<file path="config.mk">
export PLATFORM = ihp-sg13g2
export DESIGN_NAME = codec_tdm_link
export DESIGN_NICKNAME = d
export VERILOG_FILES = /design/src/rtl/codec_tdm_link.sv
export SDC_FILE = /design/constraint.sdc
export NUM_CORES = 1
export LEC_CHECK = 0
export ABC_AREA = 1
export BUFFER_PORTS_ARGS = -buffer_cell sg13g2_buf_2
export CAP_MARGIN = 20
export CORE_MARGIN = 24
export CORE_UTILIZATION = 25
export DETAILED_ROUTE_END_ITERATION = 7
export PLACE_DENSITY_LB_ADDON = 0.1
export SLEW_MARGIN = 5
export SYNTH_ARGS = -nofsm -noshare
export SYNTH_HDL_FRONTEND = slang
export SYNTH_SLANG_ARGS = --single-unit
</file>
<file path="constraint.sdc">
create_clock -name clk -period 1.75 [get_ports clk]
set_input_delay 0 -clock clk [delete_from_list [all_inputs] [get_ports clk]]
set_output_delay 0 -clock clk [all_outputs]
set_load 0.005 [all_outputs]
</file>
<file path="src/rtl/codec_tdm_link.sv">
// codec_tdm_link: 4-slot x 16-bit TDM codec link with a 256-clk frame; define CODEC_TDM_LOOPBACK_EN to capture from the internal sdout instead of sdin
module codec_tdm_link (
  input  logic               clk,
  input  logic               rst,
  input  logic               sdin,
  output logic               sdout,
  output logic               bick,
  output logic               lrck,
  output logic               sample_clk,
  output logic signed [15:0] sample_in0,
  output logic signed [15:0] sample_in1,
  output logic signed [15:0] sample_in2,
  output logic signed [15:0] sample_in3,
  input  logic signed [15:0] sample_out0,
  input  logic signed [15:0] sample_out1,
  input  logic signed [15:0] sample_out2,
  input  logic signed [15:0] sample_out3
);
  logic [7:0] cnt_q, cnt_d;
  logic [6:0] b_q, b_d;
  logic [4:0] k_q, k_d;
  logic [3:0] tx_idx;
  logic [3:0][15:0] cap_q, tx_q, in_q;
  logic run_q, wrap, cap_en, cap_bit;
  logic bick_q, lrck_q, sclk_q, sdout_q, sdout_d;
  // first edge after reset holds cnt at 0 so the frame opens with a full lrck pulse
  assign cnt_d = run_q ? cnt_q + 8'd1 : 8'd0;
  assign wrap = run_q && cnt_q == 8'hff;
  assign b_q = cnt_q[7:1];
  assign k_q = b_q[4:0];
  assign b_d = cnt_d[7:1];
  assign k_d = b_d[4:0];
  assign tx_idx = 4'(5'd16 - k_d);
  assign sdout_d = cnt_d[0] ? sdout_q : (k_d != 5'd0 && k_d <= 5'd16) ? tx_q[b_d[6:5]][tx_idx] : 1'b0;
  assign cap_en = run_q && cnt_q[0] && k_q != 5'd0 && k_q <= 5'd16;
`ifdef CODEC_TDM_LOOPBACK_EN
  logic unused_sdin;
  assign unused_sdin = sdin;
  assign cap_bit = sdout_q;
`else
  assign cap_bit = sdin;
`endif
  always_ff @(posedge clk) begin
    if (rst) begin
      run_q <= 1'b0;
      cnt_q <= 8'd0;
      bick_q <= 1'b0;
      lrck_q <= 1'b0;
      sclk_q <= 1'b0;
      sdout_q <= 1'b0;
      cap_q <= '0;
      tx_q <= '0;
      in_q <= '0;
    end else begin
      run_q <= 1'b1;
      cnt_q <= cnt_d;
      bick_q <= cnt_d[0];
      lrck_q <= b_d == 7'd0;
      sclk_q <= ~cnt_d[7];
      sdout_q <= sdout_d;
      if (cap_en) cap_q[b_q[6:5]] <= {cap_q[b_q[6:5]][14:0], cap_bit};
      if (wrap) begin
        in_q <= cap_q;
        tx_q <= {sample_out3, sample_out2, sample_out1, sample_out0};
      end
    end
  end
  assign sdout = sdout_q;
  assign bick = bick_q;
  assign lrck = lrck_q;
  assign sample_clk = sclk_q;
  assign sample_in0 = in_q[0];
  assign sample_in1 = in_q[1];
  assign sample_in2 = in_q[2];
  assign sample_in3 = in_q[3];
endmodule
</file>
<file path="ihp-sg13g2_excerpts/config.mk">
# Excerpt of ihp-sg13g2/config.mk
# The design's config.mk overrides what is set with ?=.
export DONT_USE_CELLS += \
sg13g2_lgcp_1 \
sg13g2_sighold \
sg13g2_slgcp_1 \
sg13g2_dfrbp_2
export IO_PLACER_V ?= Metal2
export IO_PLACER_H ?= Metal3
export MIN_ROUTING_LAYER    ?= Metal2
export MAX_ROUTING_LAYER    ?= Metal5
</file>
<file path="ihp-sg13g2_excerpts/tech.lef">
# Excerpt of ihp-sg13g2/lef/sg13g2_tech.lef
LAYER Metal1
  TYPE ROUTING ;
  DIRECTION HORIZONTAL ;
  PITCH 0.42 ;
  WIDTH 0.16 ;
END Metal1
LAYER Metal2
  TYPE ROUTING ;
  DIRECTION VERTICAL ;
  PITCH 0.48 ;
  WIDTH 0.20 ;
END Metal2
LAYER Metal3
  TYPE ROUTING ;
  DIRECTION HORIZONTAL ;
  PITCH 0.42 ;
  WIDTH 0.20 ;
END Metal3
LAYER Metal4
  TYPE ROUTING ;
  DIRECTION VERTICAL ;
  PITCH 0.48 ;
  WIDTH 0.20 ;
END Metal4
LAYER Metal5
  TYPE ROUTING ;
  DIRECTION HORIZONTAL ;
  PITCH 0.42 ;
  WIDTH 0.20 ;
END Metal5
# Excerpt of ihp-sg13g2/lef/sg13g2_stdcell.lef
SITE CoreSite
  CLASS CORE ;
  SIZE 0.48 BY 3.78 ;
END CoreSite
</file>
<file path="ihp-sg13g2_excerpts/setRC.tcl">
# Excerpt of ihp-sg13g2/setRC.tcl
# Resistance in kohm and capacitance in pF, per um of wire. Final timing uses extracted values instead.
set_layer_rc -layer Metal2 -resistance 2.53519E-03 -capacitance 1.69121E-04
set_layer_rc -layer Metal3 -resistance 1.54329E-03 -capacitance 1.82832E-04
set_layer_rc -layer Metal4 -resistance 6.31424E-04 -capacitance 1.66454E-04
set_layer_rc -layer Metal5 -resistance 6.84051E-04 -capacitance 8.57431E-05
set_wire_rc -signal -resistance 2.07259E-03 -capacitance 1.73072E-04
set_wire_rc -clock -resistance 2.48603E-03 -capacitance 1.44812E-04
</file>
<file path="ihp-sg13g2_excerpts/cells.lib">
/* Parts of the Liberty data used for synthesis and timing (excerpt, values as in the source).
   Cells: for some kinds of gate, the type with the most instances after synthesis of run 1. It also
   covers part of the worst setup path after synthesis of run 1. Some of that path's arcs have their
   delay table, with only the index points near the path's slews and loads. Where several tables fit
   an arc's edges, the slowest sets its delay; tables that set no delay on this path are left out.
   Everything else is left out. */
/* ihp-sg13g2/lib/sg13g2_stdcell_typ_1p20V_25C.lib */
library (sg13g2_stdcell_typ_1p20V_25C) {
  delay_model : table_lookup;
  capacitive_load_unit (1,pf);
  leakage_power_unit : "1pW";
  time_unit : "1ns";
  voltage_unit : "1V";
  nom_temperature : 25;
  nom_voltage : 1.2;
  operating_conditions (sg13g2_stdcell_typ_1p20V_25C) {
    process : 1;
    temperature : 25;
    voltage : 1.2;
  }
  lu_table_template (TIMING_DELAY_7x7ds1) {
    variable_1 : input_net_transition;
    variable_2 : total_output_net_capacitance;
  }
  cell (sg13g2_a21oi_1) {
    area : 9.072;
    cell_leakage_power : 114.477;
    pin (Y) {
      direction : "output";
      function : "!((A1*A2)+B1)";
      max_capacitance : 0.3;
      timing () {
        related_pin : "A1";
        timing_sense : negative_unate;
        timing_type : combinational;
        cell_rise (TIMING_DELAY_7x7ds1) {
          index_1 ("0.0186, 0.0966");
          index_2 ("0.001, 0.0234");
          values ( \
            "0.0469102, 0.178703", \
            "0.0726478, 0.211162" \
          );
        }
      }
    }
    pin (A1) {
      direction : "input";
      capacitance : 0.00301392;
      rise_capacitance : 0.00298592;
      fall_capacitance : 0.00304192;
    }
    pin (A2) {
      direction : "input";
      capacitance : 0.00304949;
      rise_capacitance : 0.00309582;
      fall_capacitance : 0.00300316;
    }
    pin (B1) {
      direction : "input";
      capacitance : 0.00287829;
      rise_capacitance : 0.0029488;
      fall_capacitance : 0.00280779;
    }
  }
  cell (sg13g2_buf_4) {
    area : 14.5152;
    pin (X) {
      direction : "output";
      function : "A";
      max_capacitance : 1.2;
      timing () {
        related_pin : "A";
        timing_sense : positive_unate;
        timing_type : combinational;
        cell_rise (TIMING_DELAY_7x7ds1) {
          index_1 ("0.0186, 0.0966");
          index_2 ("0.001, 0.0936, 0.156");
          values ( \
            "0.0708627, 0.146472, 0.190494", \
            "0.112562, 0.189354, 0.233147" \
          );
        }
      }
    }
    pin (A) {
      direction : "input";
      capacitance : 0.00370215;
      rise_capacitance : 0.0038592;
      fall_capacitance : 0.00354511;
    }
  }
  cell (sg13g2_dfrbpq_1) {
    area : 48.9888;
    cell_leakage_power : 510.516;
    pin (Q) {
      direction : "output";
      function : "IQ";
      max_capacitance : 0.3;
      timing () {
        related_pin : "CLK";
        timing_sense : non_unate;
        timing_type : rising_edge;
        cell_rise (TIMING_DELAY_7x7ds1) {
          index_1 ("0.0186, 0.0966, 0.174");
          index_2 ("0.001, 0.0234");
          values ( \
            "0.156312, 0.221556", \
            "0.193883, 0.259702", \
            "0.219552, 0.28525" \
          );
        }
      }
    }
    pin (CLK) {
      direction : "input";
      capacitance : 0.00276968;
      rise_capacitance : 0.00296935;
      fall_capacitance : 0.00253673;
    }
    pin (D) {
      direction : "input";
      capacitance : 0.00141962;
      rise_capacitance : 0.00140953;
      fall_capacitance : 0.00142972;
    }
    pin (RESET_B) {
      direction : "input";
      capacitance : 0.00508666;
      rise_capacitance : 0.00509659;
      fall_capacitance : 0.00507838;
    }
    ff (IQ,IQN) {
      clear : "RESET_B'";
      clocked_on : "CLK";
      next_state : "D";
    }
  }
  cell (sg13g2_nand2_1) {
    area : 7.2576;
    pin (Y) {
      direction : "output";
      function : "!(A*B)";
      max_capacitance : 0.3;
      timing () {
        related_pin : "A";
        timing_sense : negative_unate;
        timing_type : combinational;
        cell_rise (TIMING_DELAY_7x7ds1) {
          index_1 ("0.0186, 0.0966");
          index_2 ("0.001, 0.0234");
          values ( \
            "0.022718, 0.0868603", \
            "0.0437056, 0.129513" \
          );
        }
      }
      timing () {
        related_pin : "B";
        timing_sense : negative_unate;
        timing_type : combinational;
        cell_fall (TIMING_DELAY_7x7ds1) {
          index_1 ("0.0186, 0.0966");
          index_2 ("0.001, 0.0234");
          values ( \
            "0.0350609, 0.128175", \
            "0.0596944, 0.16506" \
          );
        }
      }
    }
    pin (A) {
      direction : "input";
      capacitance : 0.00288593;
      rise_capacitance : 0.00292764;
      fall_capacitance : 0.00284422;
    }
    pin (B) {
      direction : "input";
      capacitance : 0.00297812;
      rise_capacitance : 0.00309603;
      fall_capacitance : 0.0028602;
    }
  }
  cell (sg13g2_nor3_2) {
    area : 16.3296;
    pin (Y) {
      direction : "output";
      function : "!(A+B+C)";
      max_capacitance : 0.6;
      timing () {
        related_pin : "C";
        timing_sense : negative_unate;
        timing_type : combinational;
        cell_rise (TIMING_DELAY_7x7ds1) {
          index_1 ("0.0186, 0.0966");
          index_2 ("0.001, 0.0468");
          values ( \
            "0.0462979, 0.253526", \
            "0.0695274, 0.282839" \
          );
        }
      }
    }
    pin (A) {
      direction : "input";
      capacitance : 0.00575969;
      rise_capacitance : 0.00569391;
      fall_capacitance : 0.00582547;
    }
    pin (B) {
      direction : "input";
      capacitance : 0.0057518;
      rise_capacitance : 0.00575015;
      fall_capacitance : 0.00575344;
    }
    pin (C) {
      direction : "input";
      capacitance : 0.00557185;
      rise_capacitance : 0.00574315;
      fall_capacitance : 0.00540054;
    }
  }
  cell (sg13g2_o21ai_1) {
    area : 9.072;
    cell_leakage_power : 126.64;
    pin (Y) {
      direction : "output";
      function : "!((A1+A2)*B1)";
      max_capacitance : 0.3;
      timing () {
        related_pin : "B1";
        timing_sense : negative_unate;
        timing_type : combinational;
        when : "(!A1 * A2)";
        cell_rise (TIMING_DELAY_7x7ds1) {
          index_1 ("0.0186, 0.0966");
          index_2 ("0.001, 0.0234");
          values ( \
            "0.0262113, 0.103863", \
            "0.049992, 0.147256" \
          );
        }
      }
    }
    pin (A1) {
      direction : "input";
      capacitance : 0.00337155;
      rise_capacitance : 0.00346418;
      fall_capacitance : 0.00327892;
    }
    pin (A2) {
      direction : "input";
      capacitance : 0.0033406;
      rise_capacitance : 0.00352754;
      fall_capacitance : 0.00315366;
    }
    pin (B1) {
      direction : "input";
      capacitance : 0.00320963;
      rise_capacitance : 0.00329962;
      fall_capacitance : 0.00311964;
    }
  }
}
</file>
After elaboration in Yosys (flattened, before gate mapping). Cells that the tools add are included.

Multiply operators: 0. Equality and inequality tests: 1. Muxes and demuxes: 12. Bitwise logic cells: 1. Add/sub/neg operators: 2. Order comparisons: 6. Div/mod/pow operators: 0. Reductions and logical operators: 9. Shift-type cells: 0.

Operator list (count): $bmux 16 s2 (2); $bwmux 64 (1); $demux 16 s2 (1); $mux 16 (2); $mux 15 (1); $le 5x5->1 const B (2); $reduce_bool 5->1 (2); $add 8x1->8 const B (1); $eq 8x8->1 const B (1); $mux 8 (1); $logic_not 7->1 (1); $logic_and 1x1->1 (6); $lt 2x3->1 const B (2); $lt 4x5->1 const B (1); $bmux 1 s4 (1); $sub 1x4->4 const A (1); $mux 1 (3); $ge 2x1->1 const B (1); $not 1->1 (1).

Input bits: 67. Output and inout bits: 68. Word-level logic and storage cells: 49. Memory bits (writable): 0. Memories: 0. Register bits: 205. ROM bits: 0. Bits in latches: 0.

Depth between registers and ports, before layout. Gate-level depths: netlist of run 1.

Depth after elaboration: 7. Mapped depth: 18. Mapped depth without buffers: 17.

Worst setup path after synthesis of run 1. No wires, ideal clock.

Path kind: register to register. Start: register cnt_q[0]. End: register sdout_q (netlist: sdout). Buffers on the path: 2. Clock period less this slack: 1.531 ns. Library setup time: 0.119 ns. Required time: 1.631 ns. Path slack: 0.219 ns. Cell stages (with the launch flop): 16. Arrival time: 1.412 ns. Cells stage by stage: dfrbpq_1 > nand2_2 > nor3_2 > nand4_1 > nand3_1 > buf_4 > buf_8 > a21oi_2 > o21ai_1 > nand2_1 > nand2_1 > nand3_1 > a21oi_1 > nand2_1 > nand2_1 > nand2_1.

Cells in the longest elaborated chain, start to end: 7. Elaborated cells between the ends (all ways): 11. Classes of those cells: 2 x add/sub; 1 x order compare; 6 x mux; 2 x reduce/logical.

RTL lines: start: declaration (RTL line 19) `logic [7:0] cnt_q, cnt_d;`; start signal: assignment (RTL line 56) `cnt_q <= cnt_d;`; $add 8x1->8 (*) (RTL line 27) `assign cnt_d = run_q ? cnt_q + 8'd1 : 8'd0;`; $mux 8 (*) (RTL line 27); parallel branches: the longest is 5 deep, another holds $sub 1x4->4; end signal: assignment (RTL line 60) `sdout_q <= sdout_d;`; end: declaration (RTL line 25) `logic bick_q, lrck_q, sclk_q, sdout_q, sdout_d;`.

Every way passes the cells marked *. The select of a mux whose other input is x is not followed. A chain may end at the register's enable or synchronous reset.

Worst setup path after layout of run 1.
Start: register cnt_q[1]. End: register sdout_q (netlist: sdout).

Cells in the longest elaborated chain, start to end: 7. Elaborated cells between the ends (all ways): 11. Classes of those cells: 2 x add/sub; 1 x order compare; 6 x mux; 2 x reduce/logical.

RTL lines: $add 8x1->8 (*) (RTL line 27); $mux 8 (*) (RTL line 27); parallel branches: the longest is 4 deep, another holds $sub 1x4->4; $mux 1 (*) (RTL line 34) `assign sdout_d = cnt_d[0] ? sdout_q : (k_d != 5'd0 && k_d <= 5'd16) ? tx_q[b_d[6:5]][tx_idx] : 1'b0;`.

Marks and branches as above.

Cells and area after synthesis of run 1, for the excerpt's cell types.
Instances and area: o21ai_1 (count 210, total area 1905.1 um^2); a21oi_1 (count 209, total area 1896.0 um^2); dfrbpq_1 (count 204, total area 9993.7 um^2); nand2_1 (count 89, total area 645.9 um^2); buf_4 (count 4, total area 58.1 um^2); nor3_2 (count 2, total area 32.7 um^2); other types (21) (count 336, total area 2495.8 um^2); total (count 1054, total area 17027.4 um^2).

Slew, load and delay along the worst setup path after synthesis of run 1. No wires, ideal clock.

Path kind: register to register. Clock arrival at the launching flip-flop: 0.0000 ns.

Arc by arc: dfrbpq_1 (pins CLK -> Q, edges rise -> rise, slew at the input 0.0000 ns, load 0.0226 pF, cell delay 0.2102 ns); nand2_2 (pins B -> Y, edges rise -> fall, slew at the input 0.1001 ns, load 0.0111 pF, cell delay 0.0830 ns); nor3_2 (pins C -> Y, edges fall -> rise, slew at the input 0.0534 ns, load 0.0148 pF, cell delay 0.1197 ns); nand4_1 (pins A -> Y, edges rise -> fall, slew at the input 0.1310 ns, load 0.0193 pF, cell delay 0.2490 ns); nand3_1 (pins B -> Y, edges fall -> rise, slew at the input 0.2480 ns, load 0.0039 pF, cell delay 0.0964 ns); buf_4 (pins A -> X, edges rise -> rise, slew at the input 0.0742 ns, load 0.0322 pF, cell delay 0.1264 ns); buf_8 (pins A -> X, edges rise -> rise, slew at the input 0.0505 ns, load 0.0350 pF, cell delay 0.0847 ns); a21oi_2 (pins A1 -> Y, edges rise -> fall, slew at the input 0.0321 ns, load 0.0031 pF, cell delay 0.0455 ns); o21ai_1 (pins B1 -> Y, edges fall -> rise, slew at the input 0.0322 ns, load 0.0029 pF, cell delay 0.0373 ns); nand2_1 (pins A -> Y, edges rise -> fall, slew at the input 0.0671 ns, load 0.0028 pF, cell delay 0.0530 ns); nand2_1 (pins A -> Y, edges fall -> rise, slew at the input 0.0380 ns, load 0.0031 pF, cell delay 0.0345 ns); nand3_1 (pins B -> Y, edges rise -> fall, slew at the input 0.0372 ns, load 0.0030 pF, cell delay 0.0720 ns); a21oi_1 (pins A1 -> Y, edges fall -> rise, slew at the input 0.0529 ns, load 0.0031 pF, cell delay 0.0708 ns); nand2_1 (pins B -> Y, edges rise -> fall, slew at the input 0.0636 ns, load 0.0029 pF, cell delay 0.0576 ns); nand2_1 (pins B -> Y, edges fall -> rise, slew at the input 0.0337 ns, load 0.0029 pF, cell delay 0.0373 ns); nand2_1 (pins A -> Y, edges rise -> fall, slew at the input 0.0284 ns, load 0.0014 pF, cell delay 0.0348 ns).

Arrival time: 1.4124 ns. Required time: 1.6311 ns. Path slack: 0.2187 ns.

==> results of run 1 <==
-- worst max path at each step --
stage	startpoint	endpoint	slack, ns	cells past startpoint
3_3_place_gp	cnt_q[0]	sdout	-0.02	17
4_1_cts	cnt_q[0]	sdout	0.05	16
5_1_grt	cnt_q[1]	sdout	-0.07	20
2_1_floorplan	cnt_q[0]	sdout	0.22	15
3_5_place_dp	cnt_q[0]	sdout	0.008	15
6_report	cnt_q[1]	sdout	0.09	20
-- metrics by stage --
stage | worst slack (ns) | instance area (µm²) | total power, mW | TNS [ns]
after CTS | 0.0545 | 22800 | 10.7 | 0
after floorplan | 0.219 | 18500 | 6.52 | 0
after global placement | -0.0193 | 20300 | 6.64 | -0.0193
after global routing | -0.0682 | 23000 | 10.9 | -0.0682
final | 0.0947 | 23000 | 10.6 | 0
after detailed placement | 0.00751 | 20300 | 6.64 | 0
-- power groups by stage --
stage / clock (mW) / combinational (mW) / sequential, mW
2_1_floorplan: 0 / 0.137 / 6.38
3_3_place_gp: 0 / 0.258 / 6.38
3_5_place_dp: 0 / 0.256 / 6.38
4_1_cts: 4.05 / 0.347 / 6.32
5_1_grt: 4.21 / 0.392 / 6.32
6_report: 3.96 / 0.348 / 6.33
-- worst max-delay path, stage by stage (launching register included) --
cell      delay [ns]
dfrbpq_1        0.19
nand2_2         0.07
nor3_2          0.14
nand3_1         0.13
buf_2           0.11
nand2_2         0.04
nand3_1         0.07
buf_4           0.10
buf_8           0.08
buf_8           0.08
nand2_1         0.04
nand3_1         0.08
nand3_1         0.05
nand2_1         0.05
nand2_1         0.05
nand2_1         0.05
nand2_1         0.03
nand2_1         0.05
nand2_1         0.05
nand2_1         0.05
nand2_1         0.03
-- registers in the layout (all words and copies together), names as in the netlist --
register and count:
cap_q 64, tx_q 64, sample_in0 16, sample_in1 16
sample_in2 16, sample_in3 16, cnt_q 8, lrck 1
run_q 1, sample_clk 1, sdout 1
-- per-layer routing --
layer | global-route usage | share of wire | vias up
Metal5 | 0 | 0 | -
Metal4 | 0.000449 | 0.018 | 0
Metal3 | 0.0917 | 0.43 | 69
Metal2 | 0.148 | 0.56 | 3666
Metal1 | - | - | 4570
-- timing repair --
item,CTS,global route
pin swaps,0,11
hold buffers,65,0
setup buffers,0,14
endpoints found under the hold margin,68,0
gates resized for setup,1,28
endpoints found under the setup margin,1,25
-- placed cells by master, fill, tap and decap left out, types with 2 or more instances in the layout --
cell type	synthesis	routed
nand3_1	36	36
dlygate4sd3_1	0	65
a21oi_2	3	4
buf_16	0	28
a21oi_1	209	208
and2_1	2	2
nand2_1	89	87
nand2_2	5	7
buf_2	1	170
inv_1	148	147
xnor2_1	3	3
nor3_2	2	2
nand4_1	2	2
buf_4	4	6
nor3_1	6	6
nor2_1	26	26
o21ai_1	210	210
buf_1	69	120
a22oi_1	21	21
dfrbpq_1	204	204
nor2b_1	2	2
tiehi	1	204
buf_8	4	14
inv_4	1	2
-- logic make-up (layout without fill, tap and decap cells) --
logic type / count (synthesis) / in the layout / share of synthesized area
compound gates: 444 / 444 / 0.240
buf+inv: 227 / 553 / 0.0868
flops: 204 / 204 / 0.587
simple gates: 175 / 175 / 0.0833
xor+xnor: 3 / 3 / 0.00256
other cells: 1 / 204 / 0.000426
-- layout make-up --
| type | count | area [µm²] |
|---|---|---|
| clock buffers | 33 | 1390 |
| repair buffers | 370 | 3770 |
| tie cells | 204 | 1480 |
| flip-flops and latches | 204 | 9990 |
| multi-input cells | 622 | 5570 |
| inverters | 149 | 818 |
| fillers | 4444 | 44000 |
| clock inverters | 1 | 10.9 |
==> flow_results.xml, run 1 <==
<?xml version="1.0" encoding="UTF-8"?>
<metrics>
  <group name="timing">
    <metric name="clock_skew" unit="ns">0.00830</metric>
    <metric name="grt_setup_unrepaired" unit="">true</metric>
    <metric name="setup_viol" unit="">0</metric>
    <metric name="timing.hold.ws" unit="ns">0.0201</metric>
    <metric name="fin_crit" unit="ns">1.66</metric>
    <metric name="worst-slew-pin-transition" unit="ns">0.404</metric>
    <metric name="maxClockFrequency" unit="GHz">0.604</metric>
    <metric name="timing.final.max_slew_violations" unit="">0</metric>
    <metric name="report.final.hold_viol_count" unit="">0</metric>
    <metric name="timing.max_slew.rel_slack" unit="">0.839</metric>
    <metric name="max_fanout_violation_count" unit="">0</metric>
    <metric name="layout_worst_path_cycle_share" unit="">0.946</metric>
  </group>
  <group name="power_and_ir_drop">
    <metric name="swShare" unit="">0.152</metric>
    <metric name="power.switching" unit="mW">1.62</metric>
    <metric name="irDropWorstVdd" unit="mV">5.30</metric>
    <metric name="p_leak" unit="nW">2850</metric>
    <metric name="power.share.combinational" unit="">0.033</metric>
    <metric name="sequential_share_of_power" unit="">0.595</metric>
    <metric name="power_frac_clock" unit="">0.372</metric>
    <metric name="cellPowerDensity" unit="nW/µm²">461</metric>
    <metric name="internal_power" unit="mW">9.01</metric>
  </group>
  <group name="place">
    <metric name="place.gp.congestion" unit="">0.485</metric>
    <metric name="placed_cells" unit="">1470</metric>
    <metric name="port_buffers" unit="">134</metric>
    <metric name="estimated_wirelength_of_the_detail_placed_design" unit="mm">34.9</metric>
  </group>
  <group name="layout">
    <metric name="post-route-util" unit="">0.344</metric>
    <metric name="drive_above_1_share" unit="">0.149</metric>
    <metric name="num_antenna_cells" unit="">0</metric>
    <metric name="post_layout_nonfiller_instances" unit="">1583</metric>
    <metric name="layout-area-overhead-vs-synth" unit="%">35.3</metric>
    <metric name="design.final.nets" unit="">1649</metric>
  </group>
  <group name="global_routing">
    <metric name="grt_usage" unit="">0.0587</metric>
    <metric name="grt_max_degree" unit="">9</metric>
    <metric name="globalRoute.totalOverflow" unit="">0</metric>
    <metric name="grt_antenna_before_repair" unit="">0</metric>
    <metric name="via_count_of_the_first_global_routing_pass" unit="">8907</metric>
    <metric name="grt_first_pass_wirelength" unit="mm">63.4</metric>
  </group>
  <group name="setup_path">
    <metric name="critPathLaunchType" unit="">flop</metric>
    <metric name="cp_data_required_time" unit="ns">1.94</metric>
    <metric name="critical_path_endpoint_category" unit="">flop</metric>
    <metric name="timing.critical_path.arrival" unit="ns">1.84</metric>
    <metric name="timing.rr.end" unit="">sdout</metric>
    <metric name="critical_path_peak_fanout" unit="">8</metric>
    <metric name="worst-r2r-cell-count" unit="">20</metric>
    <metric name="crit_type" unit="">reg -&gt; reg</metric>
    <metric name="r2r_start" unit="">cnt_q[1]</metric>
    <metric name="rrSetupSlack" unit="ns">0.09</metric>
  </group>
  <group name="die">
    <metric name="floorplan.die.height" unit="µm">309</metric>
    <metric name="tap-cell-count" unit="">0</metric>
    <metric name="initial_utilization" unit="">0.254</metric>
    <metric name="die-width" unit="µm">309</metric>
    <metric name="num_io_pins" unit="">135</metric>
    <metric name="die_area" unit="µm²">95500</metric>
    <metric name="fp.coreArea" unit="µm²">67000</metric>
    <metric name="core.rowCount" unit="">68</metric>
  </group>
  <group name="synthesis">
    <metric name="ys_dominant_reg_cell" unit="">dfrbpq_1</metric>
    <metric name="cell_with_the_most_instances_after_synthesis" unit="">o21ai_1</metric>
    <metric name="yosys-top-cells-count" unit="">210 x o21ai_1, 209 x a21oi_1, 204 x dfrbpq_1</metric>
    <metric name="synthDominantAreaCellType" unit="">dfrbpq_1</metric>
    <metric name="post_synth_instance_area" unit="µm²">17000</metric>
    <metric name="synth.avg_cell_area" unit="µm²">16.2</metric>
    <metric name="yosys_warnings" unit="">1</metric>
    <metric name="synth_top_area_share" unit="">0.587</metric>
    <metric name="yosysUniqueCellTypes" unit="">27</metric>
    <metric name="synth_cells" unit="">1054</metric>
    <metric name="synth_area_leaders" unit="">dfrbpq_1 59%, o21ai_1 11%, a21oi_1 11%</metric>
    <metric name="yosysSeqAreaShare" unit="">0.587</metric>
    <metric name="yosys_register_bits" unit="">204</metric>
  </group>
  <group name="clocking">
    <metric name="clock-sinks" unit="">204</metric>
    <metric name="cts-htree-levels" unit="">2</metric>
    <metric name="worst_skew_pair.late_latency" unit="ns">0.31</metric>
    <metric name="cts_root_buf" unit="">buf_8</metric>
    <metric name="cts_bufs_inserted" unit="">31</metric>
    <metric name="clk_pin_slew" unit="ns">0.03</metric>
    <metric name="cts_tree" unit="">done</metric>
    <metric name="clk_path_buf_depth" unit="">3</metric>
  </group>
  <group name="min_path">
    <metric name="timing.hold.worst_endpoint" unit="">tx_q[4]</metric>
    <metric name="hold_path_depth" unit="">4</metric>
    <metric name="worst_hold_path_type" unit="">in -&gt; reg</metric>
    <metric name="timing.hold.worst.start" unit="">rst</metric>
  </group>
  <group name="job">
    <metric name="maxCapViolations" unit="">0</metric>
  </group>
  <group name="routing">
    <metric name="detail_route.wirelength.metal2" unit="mm">24.1</metric>
    <metric name="drt_pre_antenna_iters" unit="">4</metric>
    <metric name="metal3_wirelength" unit="mm">18.5</metric>
    <metric name="final_antenna_net_count" unit="">0</metric>
    <metric name="vias" unit="">8305</metric>
    <metric name="remaining_drc_errors" unit="">0</metric>
    <metric name="metal4WireLength" unit="µm">763</metric>
    <metric name="dr.first_iter.drc_count" unit="">260</metric>
    <metric name="post_drt_via_cell_ratio" unit="">5.25</metric>
    <metric name="routedWlPerCell" unit="µm">27.4</metric>
    <metric name="drt_wl_total" unit="mm">43.4</metric>
  </group>
  <group name="run_status">
    <metric name="status" unit="">completed</metric>
  </group>
</metrics>
Note: power is estimated with default switching activity, not from simulation.
==> inputs of run 2 (changes only) <==
- CTS_BUF_LIST: default -> sg13g2_buf_2 sg13g2_buf_4 sg13g2_buf_8
- REMOVE_ABC_BUFFERS: default -> 1
==> flow_results.xml, run 2 (synthesized netlist as in run 1, its figures left out) <==
<?xml version="1.0" encoding="UTF-8"?>
<metrics>
  <group name="layout">
    <metric name="post_layout_nonfiller_instances" unit="">1563</metric>
    <metric name="post-route-util" unit="">0.331</metric>
    <metric name="num_antenna_cells" unit="">0</metric>
    <metric name="layout-area-overhead-vs-synth" unit="%">30.1</metric>
    <metric name="design.final.nets" unit="">1626</metric>
    <metric name="drive_above_1_share" unit="">0.138</metric>
    <metric name="reg_top3" unit="">cap_q: 64 flops, tx_q: 64 flops</metric>
    <metric name="layout_common_cells" unit="">210 x o21ai_1, 209 x a21oi_1, 204 x tiehi, 202 x dfrbpq_1, 153 x buf_2</metric>
    <metric name="final_common_cell" unit="">o21ai_1</metric>
  </group>
  <group name="routing">
    <metric name="dr.first_iter.drc_count" unit="">253</metric>
    <metric name="routedWlPerCell" unit="µm">26.4</metric>
    <metric name="drt_pre_antenna_iters" unit="">4</metric>
    <metric name="vias" unit="">8136</metric>
    <metric name="final_antenna_net_count" unit="">0</metric>
    <metric name="remaining_drc_errors" unit="">0</metric>
    <metric name="drt_wl_total" unit="mm">41.2</metric>
    <metric name="post_drt_via_cell_ratio" unit="">5.21</metric>
  </group>
  <group name="timing">
    <metric name="setup-tns-final" unit="ns">0</metric>
    <metric name="timing.hold.ws" unit="ns">0.0566</metric>
    <metric name="max_fanout_violation_count" unit="">0</metric>
    <metric name="timing.max_slew.rel_slack" unit="">0.820</metric>
    <metric name="layout_worst_path_cycle_share" unit="">0.926</metric>
    <metric name="setup_viol" unit="">0</metric>
    <metric name="maxClockFrequency" unit="GHz">0.617</metric>
    <metric name="timing.final.max_slew_violations" unit="">0</metric>
    <metric name="fin_crit" unit="ns">1.62</metric>
    <metric name="worst-slew-pin-transition" unit="ns">0.451</metric>
    <metric name="clock_skew" unit="ns">0.00683</metric>
    <metric name="report.final.hold_viol_count" unit="">0</metric>
    <metric name="final.setup.worst_slack" unit="ns">0.129</metric>
  </group>
  <group name="clocking">
    <metric name="cts_root_buf" unit="">buf_8</metric>
    <metric name="worst_skew_pair.late_latency" unit="ns">0.28</metric>
    <metric name="clock-sinks" unit="">204</metric>
    <metric name="clk_pin_slew" unit="ns">0.04</metric>
    <metric name="clk_path_buf_depth" unit="">3</metric>
    <metric name="cts_tree" unit="">done</metric>
    <metric name="cts_bufs_inserted" unit="">32</metric>
    <metric name="cts-htree-levels" unit="">2</metric>
  </group>
  <group name="die">
    <metric name="die_area" unit="µm²">95500</metric>
    <metric name="num_io_pins" unit="">135</metric>
    <metric name="initial_utilization" unit="">0.254</metric>
    <metric name="tap-cell-count" unit="">0</metric>
    <metric name="core.rowCount" unit="">68</metric>
    <metric name="die-width" unit="µm">309</metric>
    <metric name="fp.coreArea" unit="µm²">67000</metric>
    <metric name="floorplan.die.height" unit="µm">309</metric>
  </group>
  <group name="setup_path">
    <metric name="cp_data_required_time" unit="ns">1.91</metric>
    <metric name="critPathLaunchType" unit="">flop</metric>
    <metric name="critical_path_peak_fanout" unit="">7</metric>
    <metric name="worst-r2r-cell-count" unit="">17</metric>
    <metric name="critical_path_endpoint_category" unit="">flop</metric>
    <metric name="crit_type" unit="">reg -&gt; reg</metric>
    <metric name="timing.critical_path.arrival" unit="ns">1.79</metric>
  </group>
  <group name="min_path">
    <metric name="hold_path_depth" unit="">3</metric>
    <metric name="worst_hold_path_type" unit="">in -&gt; reg</metric>
  </group>
  <group name="global_routing">
    <metric name="grt_usage" unit="">0.0557</metric>
    <metric name="grt_antenna_before_repair" unit="">0</metric>
    <metric name="via_count_of_the_first_global_routing_pass" unit="">8689</metric>
    <metric name="grt_first_pass_wirelength" unit="mm">60.9</metric>
    <metric name="grt_max_degree" unit="">9</metric>
    <metric name="globalRoute.totalOverflow" unit="">0</metric>
  </group>
  <group name="place">
    <metric name="dpl_worst_slack" unit="ns">0.0483</metric>
    <metric name="port_buffers" unit="">134</metric>
    <metric name="placed_cells" unit="">1451</metric>
    <metric name="place.gp.congestion" unit="">0.486</metric>
    <metric name="estimated_wirelength_of_the_detail_placed_design" unit="mm">32.3</metric>
  </group>
  <group name="power_and_ir_drop">
    <metric name="irDropWorstVdd" unit="mV">4.51</metric>
    <metric name="p_leak" unit="nW">2890</metric>
    <metric name="cellPowerDensity" unit="nW/µm²">421</metric>
  </group>
  <group name="job">
    <metric name="maxCapViolations" unit="">0</metric>
  </group>
  <group name="run_status">
    <metric name="status" unit="">completed</metric>
  </group>
</metrics>
## run 2: changes by cell type in the layout (fill, tap and decap cells not counted), sizes merged
cell / previous run / this run
buf: 338 / 315
inv: 150 / 154
dlygate4sd3: 65 / 64
## run 2: final cells by class
cell class | count | area (µm²)
repair buffers | 346 | 3480
inverters | 149 | 818
clock buffers | 33 | 778
multi-input cells | 622 | 5550
fillers | 4448 | 44800
tie cells | 204 | 1480
clock inverters | 5 | 43.5
flip-flops and latches | 204 | 10000
## run 2: final timing paths
kind                   start   endpoint  slack (ns)
max                 cnt_q[1]      sdout        0.13
min          sample_out3[11]   tx_q[59]        0.06
max reg2reg         cnt_q[1]      sdout        0.13
min reg2reg        cap_q[63]  cap_q[63]        0.29
## run 2: metrics by stage
| stage | area, µm² | total power, mW |
|---|---|---|
| final | 22100 | 9.32 |
| after floorplan | 17800 | 6.55 |
| after global routing | 22100 | 9.63 |
| after detailed placement | 20200 | 6.63 |
| after global placement | 20200 | 6.63 |
| after CTS | 22000 | 9.41 |
## run 2: what timing repair did
action | in CTS | in global routing
hold buffers | 64 | 0
hold endpoints to repair | 67 | 0
setup endpoints to repair | 0 | 11
resized for setup | 0 | 13
setup buffers | 0 | 10
## run 2: worst max-delay path, stage by stage (launching register included)
cell      delay, ns
dfrbpq_2       0.20
nand2_2        0.06
nor3_2         0.10
nand3_1        0.15
nand2_2        0.06
inv_1          0.06
nor2_2         0.17
buf_8          0.14
buf_1          0.09
nand2_1        0.06
nand3_1        0.04
nand3_1        0.08
nand3_1        0.05
nand2_1        0.07
nand2_2        0.04
a21oi_2        0.05
nand2_1        0.04
nand2_1        0.04
## run 2: routing by layer
layer,part of all wire,GRT usage,up-vias,wire [µm]
Metal5,0,0,-,0
Metal4,0.0074,0,0,303
Metal3,0.47,0.0953,64,19200
Metal2,0.53,0.131,3554,21700
Metal1,-,-,4518,-
## run 2: power breakdown
part	internal [mW]	switching (mW)
clock network	1.41	1.26
logic	0.154	0.182
registers	6.31	0.00370
total	7.87	1.45
==> inputs of run 3 (changes only) <==
- CELL_PAD_IN_SITES_DETAIL_PLACEMENT: default -> 1
- CELL_PAD_IN_SITES_GLOBAL_PLACEMENT: default -> 1
==> flow_results.xml, run 3 (synthesized netlist as in run 1, its figures left out) <==
<?xml version="1.0" encoding="UTF-8"?>
<metrics>
  <group name="setup_path">
    <metric name="cp_data_required_time" unit="ns">1.91</metric>
    <metric name="critical_path_endpoint_category" unit="">flop</metric>
    <metric name="crit_type" unit="">reg -&gt; reg</metric>
    <metric name="critical_path_peak_fanout" unit="">7</metric>
    <metric name="timing.critical_path.arrival" unit="ns">1.80</metric>
    <metric name="critPathLaunchType" unit="">flop</metric>
  </group>
  <group name="routing">
    <metric name="routedWlPerCell" unit="µm">27.1</metric>
    <metric name="final_antenna_net_count" unit="">0</metric>
    <metric name="vias" unit="">8172</metric>
    <metric name="dr.first_iter.drc_count" unit="">241</metric>
    <metric name="drt_wl_total" unit="mm">42.5</metric>
    <metric name="drt_pre_antenna_iters" unit="">4</metric>
    <metric name="post_drt_via_cell_ratio" unit="">5.20</metric>
    <metric name="remaining_drc_errors" unit="">0</metric>
  </group>
  <group name="clocking">
    <metric name="cts_tree" unit="">done</metric>
    <metric name="clk_pin_slew" unit="ns">0.04</metric>
    <metric name="cts-htree-levels" unit="">2</metric>
    <metric name="worst_skew_pair.late_latency" unit="ns">0.27</metric>
    <metric name="cts_root_buf" unit="">buf_8</metric>
    <metric name="clk_path_buf_depth" unit="">3</metric>
    <metric name="cts_bufs_inserted" unit="">31</metric>
    <metric name="clock-sinks" unit="">204</metric>
  </group>
  <group name="job">
    <metric name="maxCapViolations" unit="">0</metric>
  </group>
  <group name="place">
    <metric name="place.gp.congestion" unit="">0.485</metric>
    <metric name="post_dp_cell_area" unit="µm²">20400</metric>
    <metric name="port_buffers" unit="">134</metric>
    <metric name="estimated_wirelength_of_the_detail_placed_design" unit="mm">33.5</metric>
    <metric name="placed_cells" unit="">1463</metric>
  </group>
  <group name="die">
    <metric name="floorplan.die.height" unit="µm">309</metric>
    <metric name="core.rowCount" unit="">68</metric>
    <metric name="initial_utilization" unit="">0.254</metric>
    <metric name="num_io_pins" unit="">135</metric>
    <metric name="die_area" unit="µm²">95500</metric>
    <metric name="die-width" unit="µm">309</metric>
    <metric name="tap-cell-count" unit="">0</metric>
    <metric name="fp.coreArea" unit="µm²">67000</metric>
  </group>
  <group name="global_routing">
    <metric name="globalRoute.totalOverflow" unit="">0</metric>
    <metric name="grt_first_pass_wirelength" unit="mm">63.8</metric>
    <metric name="grt_antenna_before_repair" unit="">0</metric>
    <metric name="grt_usage" unit="">0.0577</metric>
    <metric name="grt_max_degree" unit="">9</metric>
    <metric name="via_count_of_the_first_global_routing_pass" unit="">9142</metric>
  </group>
  <group name="layout">
    <metric name="layout-area-overhead-vs-synth" unit="%">31.5</metric>
    <metric name="post_layout_nonfiller_instances" unit="">1571</metric>
    <metric name="design_area_final" unit="µm²">22400</metric>
    <metric name="reg_top3" unit="">cap_q: 64 flops, tx_q: 64 flops</metric>
    <metric name="layout_common_cells" unit="">210 x o21ai_1, 208 x a21oi_1, 204 x tiehi, 203 x dfrbpq_1, 157 x buf_2</metric>
    <metric name="final-seq-area" unit="µm²">10000</metric>
    <metric name="design.final.nets" unit="">1636</metric>
    <metric name="drive_above_1_share" unit="">0.148</metric>
    <metric name="num_antenna_cells" unit="">0</metric>
    <metric name="final_common_cell" unit="">o21ai_1</metric>
    <metric name="multi_input_gate_area" unit="µm²">5580</metric>
    <metric name="n_fill_cell" unit="">4877</metric>
  </group>
  <group name="timing">
    <metric name="max_fanout_violation_count" unit="">0</metric>
    <metric name="clock_skew" unit="ns">0.00491</metric>
    <metric name="fin_crit" unit="ns">1.64</metric>
    <metric name="maxClockFrequency" unit="GHz">0.611</metric>
    <metric name="layout_worst_path_cycle_share" unit="">0.935</metric>
    <metric name="timing.hold.ws" unit="ns">0.100</metric>
    <metric name="timing.max_slew.rel_slack" unit="">0.863</metric>
    <metric name="report.final.hold_viol_count" unit="">0</metric>
    <metric name="timing.final.max_slew_violations" unit="">0</metric>
    <metric name="worst-slew-pin-transition" unit="ns">0.345</metric>
    <metric name="setup_viol" unit="">0</metric>
  </group>
  <group name="power_and_ir_drop">
    <metric name="cellPowerDensity" unit="nW/µm²">417</metric>
    <metric name="irDropWorstVdd" unit="mV">30.4</metric>
    <metric name="p_leak" unit="nW">2760</metric>
  </group>
  <group name="min_path">
    <metric name="worst_hold_path_type" unit="">in -&gt; reg</metric>
  </group>
  <group name="run_status">
    <metric name="status" unit="">completed</metric>
  </group>
</metrics>
run 3: critical path: stages (launching register included):
cell	delay, ns
dfrbpq_2	0.20
nand2_2	0.07
nor3_2	0.13
nand3_1	0.16
nand2_2	0.08
inv_2	0.05
nor2_2	0.09
buf_8	0.11
buf_4	0.10
a21oi_2	0.06
o21ai_1	0.06
nand3_1	0.12
nand2_2	0.06
nand2_2	0.06
nand2_2	0.04
nand2_1	0.05
nand2_1	0.04
nand2_1	0.04
run 3: final cells by class:
cell class                 count  area share
clock inverter                 1    0.000243
multi-input combinational    622       0.249
inverter                     149      0.0365
sequential                   204       0.446
clock buffer                  34      0.0358
timing repair buffer         357       0.166
tie                          204      0.0661
run 3: layer usage:
layer / routed length, µm / vias to the layer above / GRT usage / share of wire
Metal1: - / 4534 / - / -
Metal2: 23200 / 3617 / 0.139 / 0.55
Metal3: 19200 / 21 / 0.0957 / 0.45
Metal4: 102 / 0 / 0 / 0.0024
Metal5: 0 / - / 0 / 0
run 3: repair_timing:
item | in CTS | in global routing
hold endpoints to repair | 68 | 0
gates resized for setup | 2 | 18
setup buffers | 0 | 9
hold buffers | 65 | 0
pin swaps | 0 | 8
endpoints found under the setup margin | 1 | 8
run 3: final timing paths:
check	startpoint	endpoint	slack, ns	cells past startpoint
setup / recovery	cnt_q[1]	sdout	0.11	17
hold / removal	rst	cnt_q[5]	0.10	3
setup reg to reg	cnt_q[1]	sdout	0.11	17
hold reg to reg	cap_q[15]	sample_in0[15]	0.30	2
run 3: per-stage QoR:
| step | power [mW] | worst slack (ns) | TNS [ns] | util |
|---|---|---|---|---|
| 5_1_grt | 9.64 | -0.0476 | -0.0476 | 0.334 |
| 3_5_place_dp | 6.63 | -0.0370 | -0.0370 | 0.304 |
| 6_report | 9.33 | 0.114 | 0 | 0.334 |
| 3_3_place_gp | 6.63 | -0.0728 | -0.0728 | 0.304 |
| 2_1_floorplan | 6.55 | -4.34 | -398.98 | - |
| 4_1_cts | 9.42 | 0.0292 | 0 | 0.332 |
run 3: where the power goes:
group	switching [mW]	internal (mW)
clock network	1.23	1.43
logic	0.186	0.160
registers	0.00363	6.31
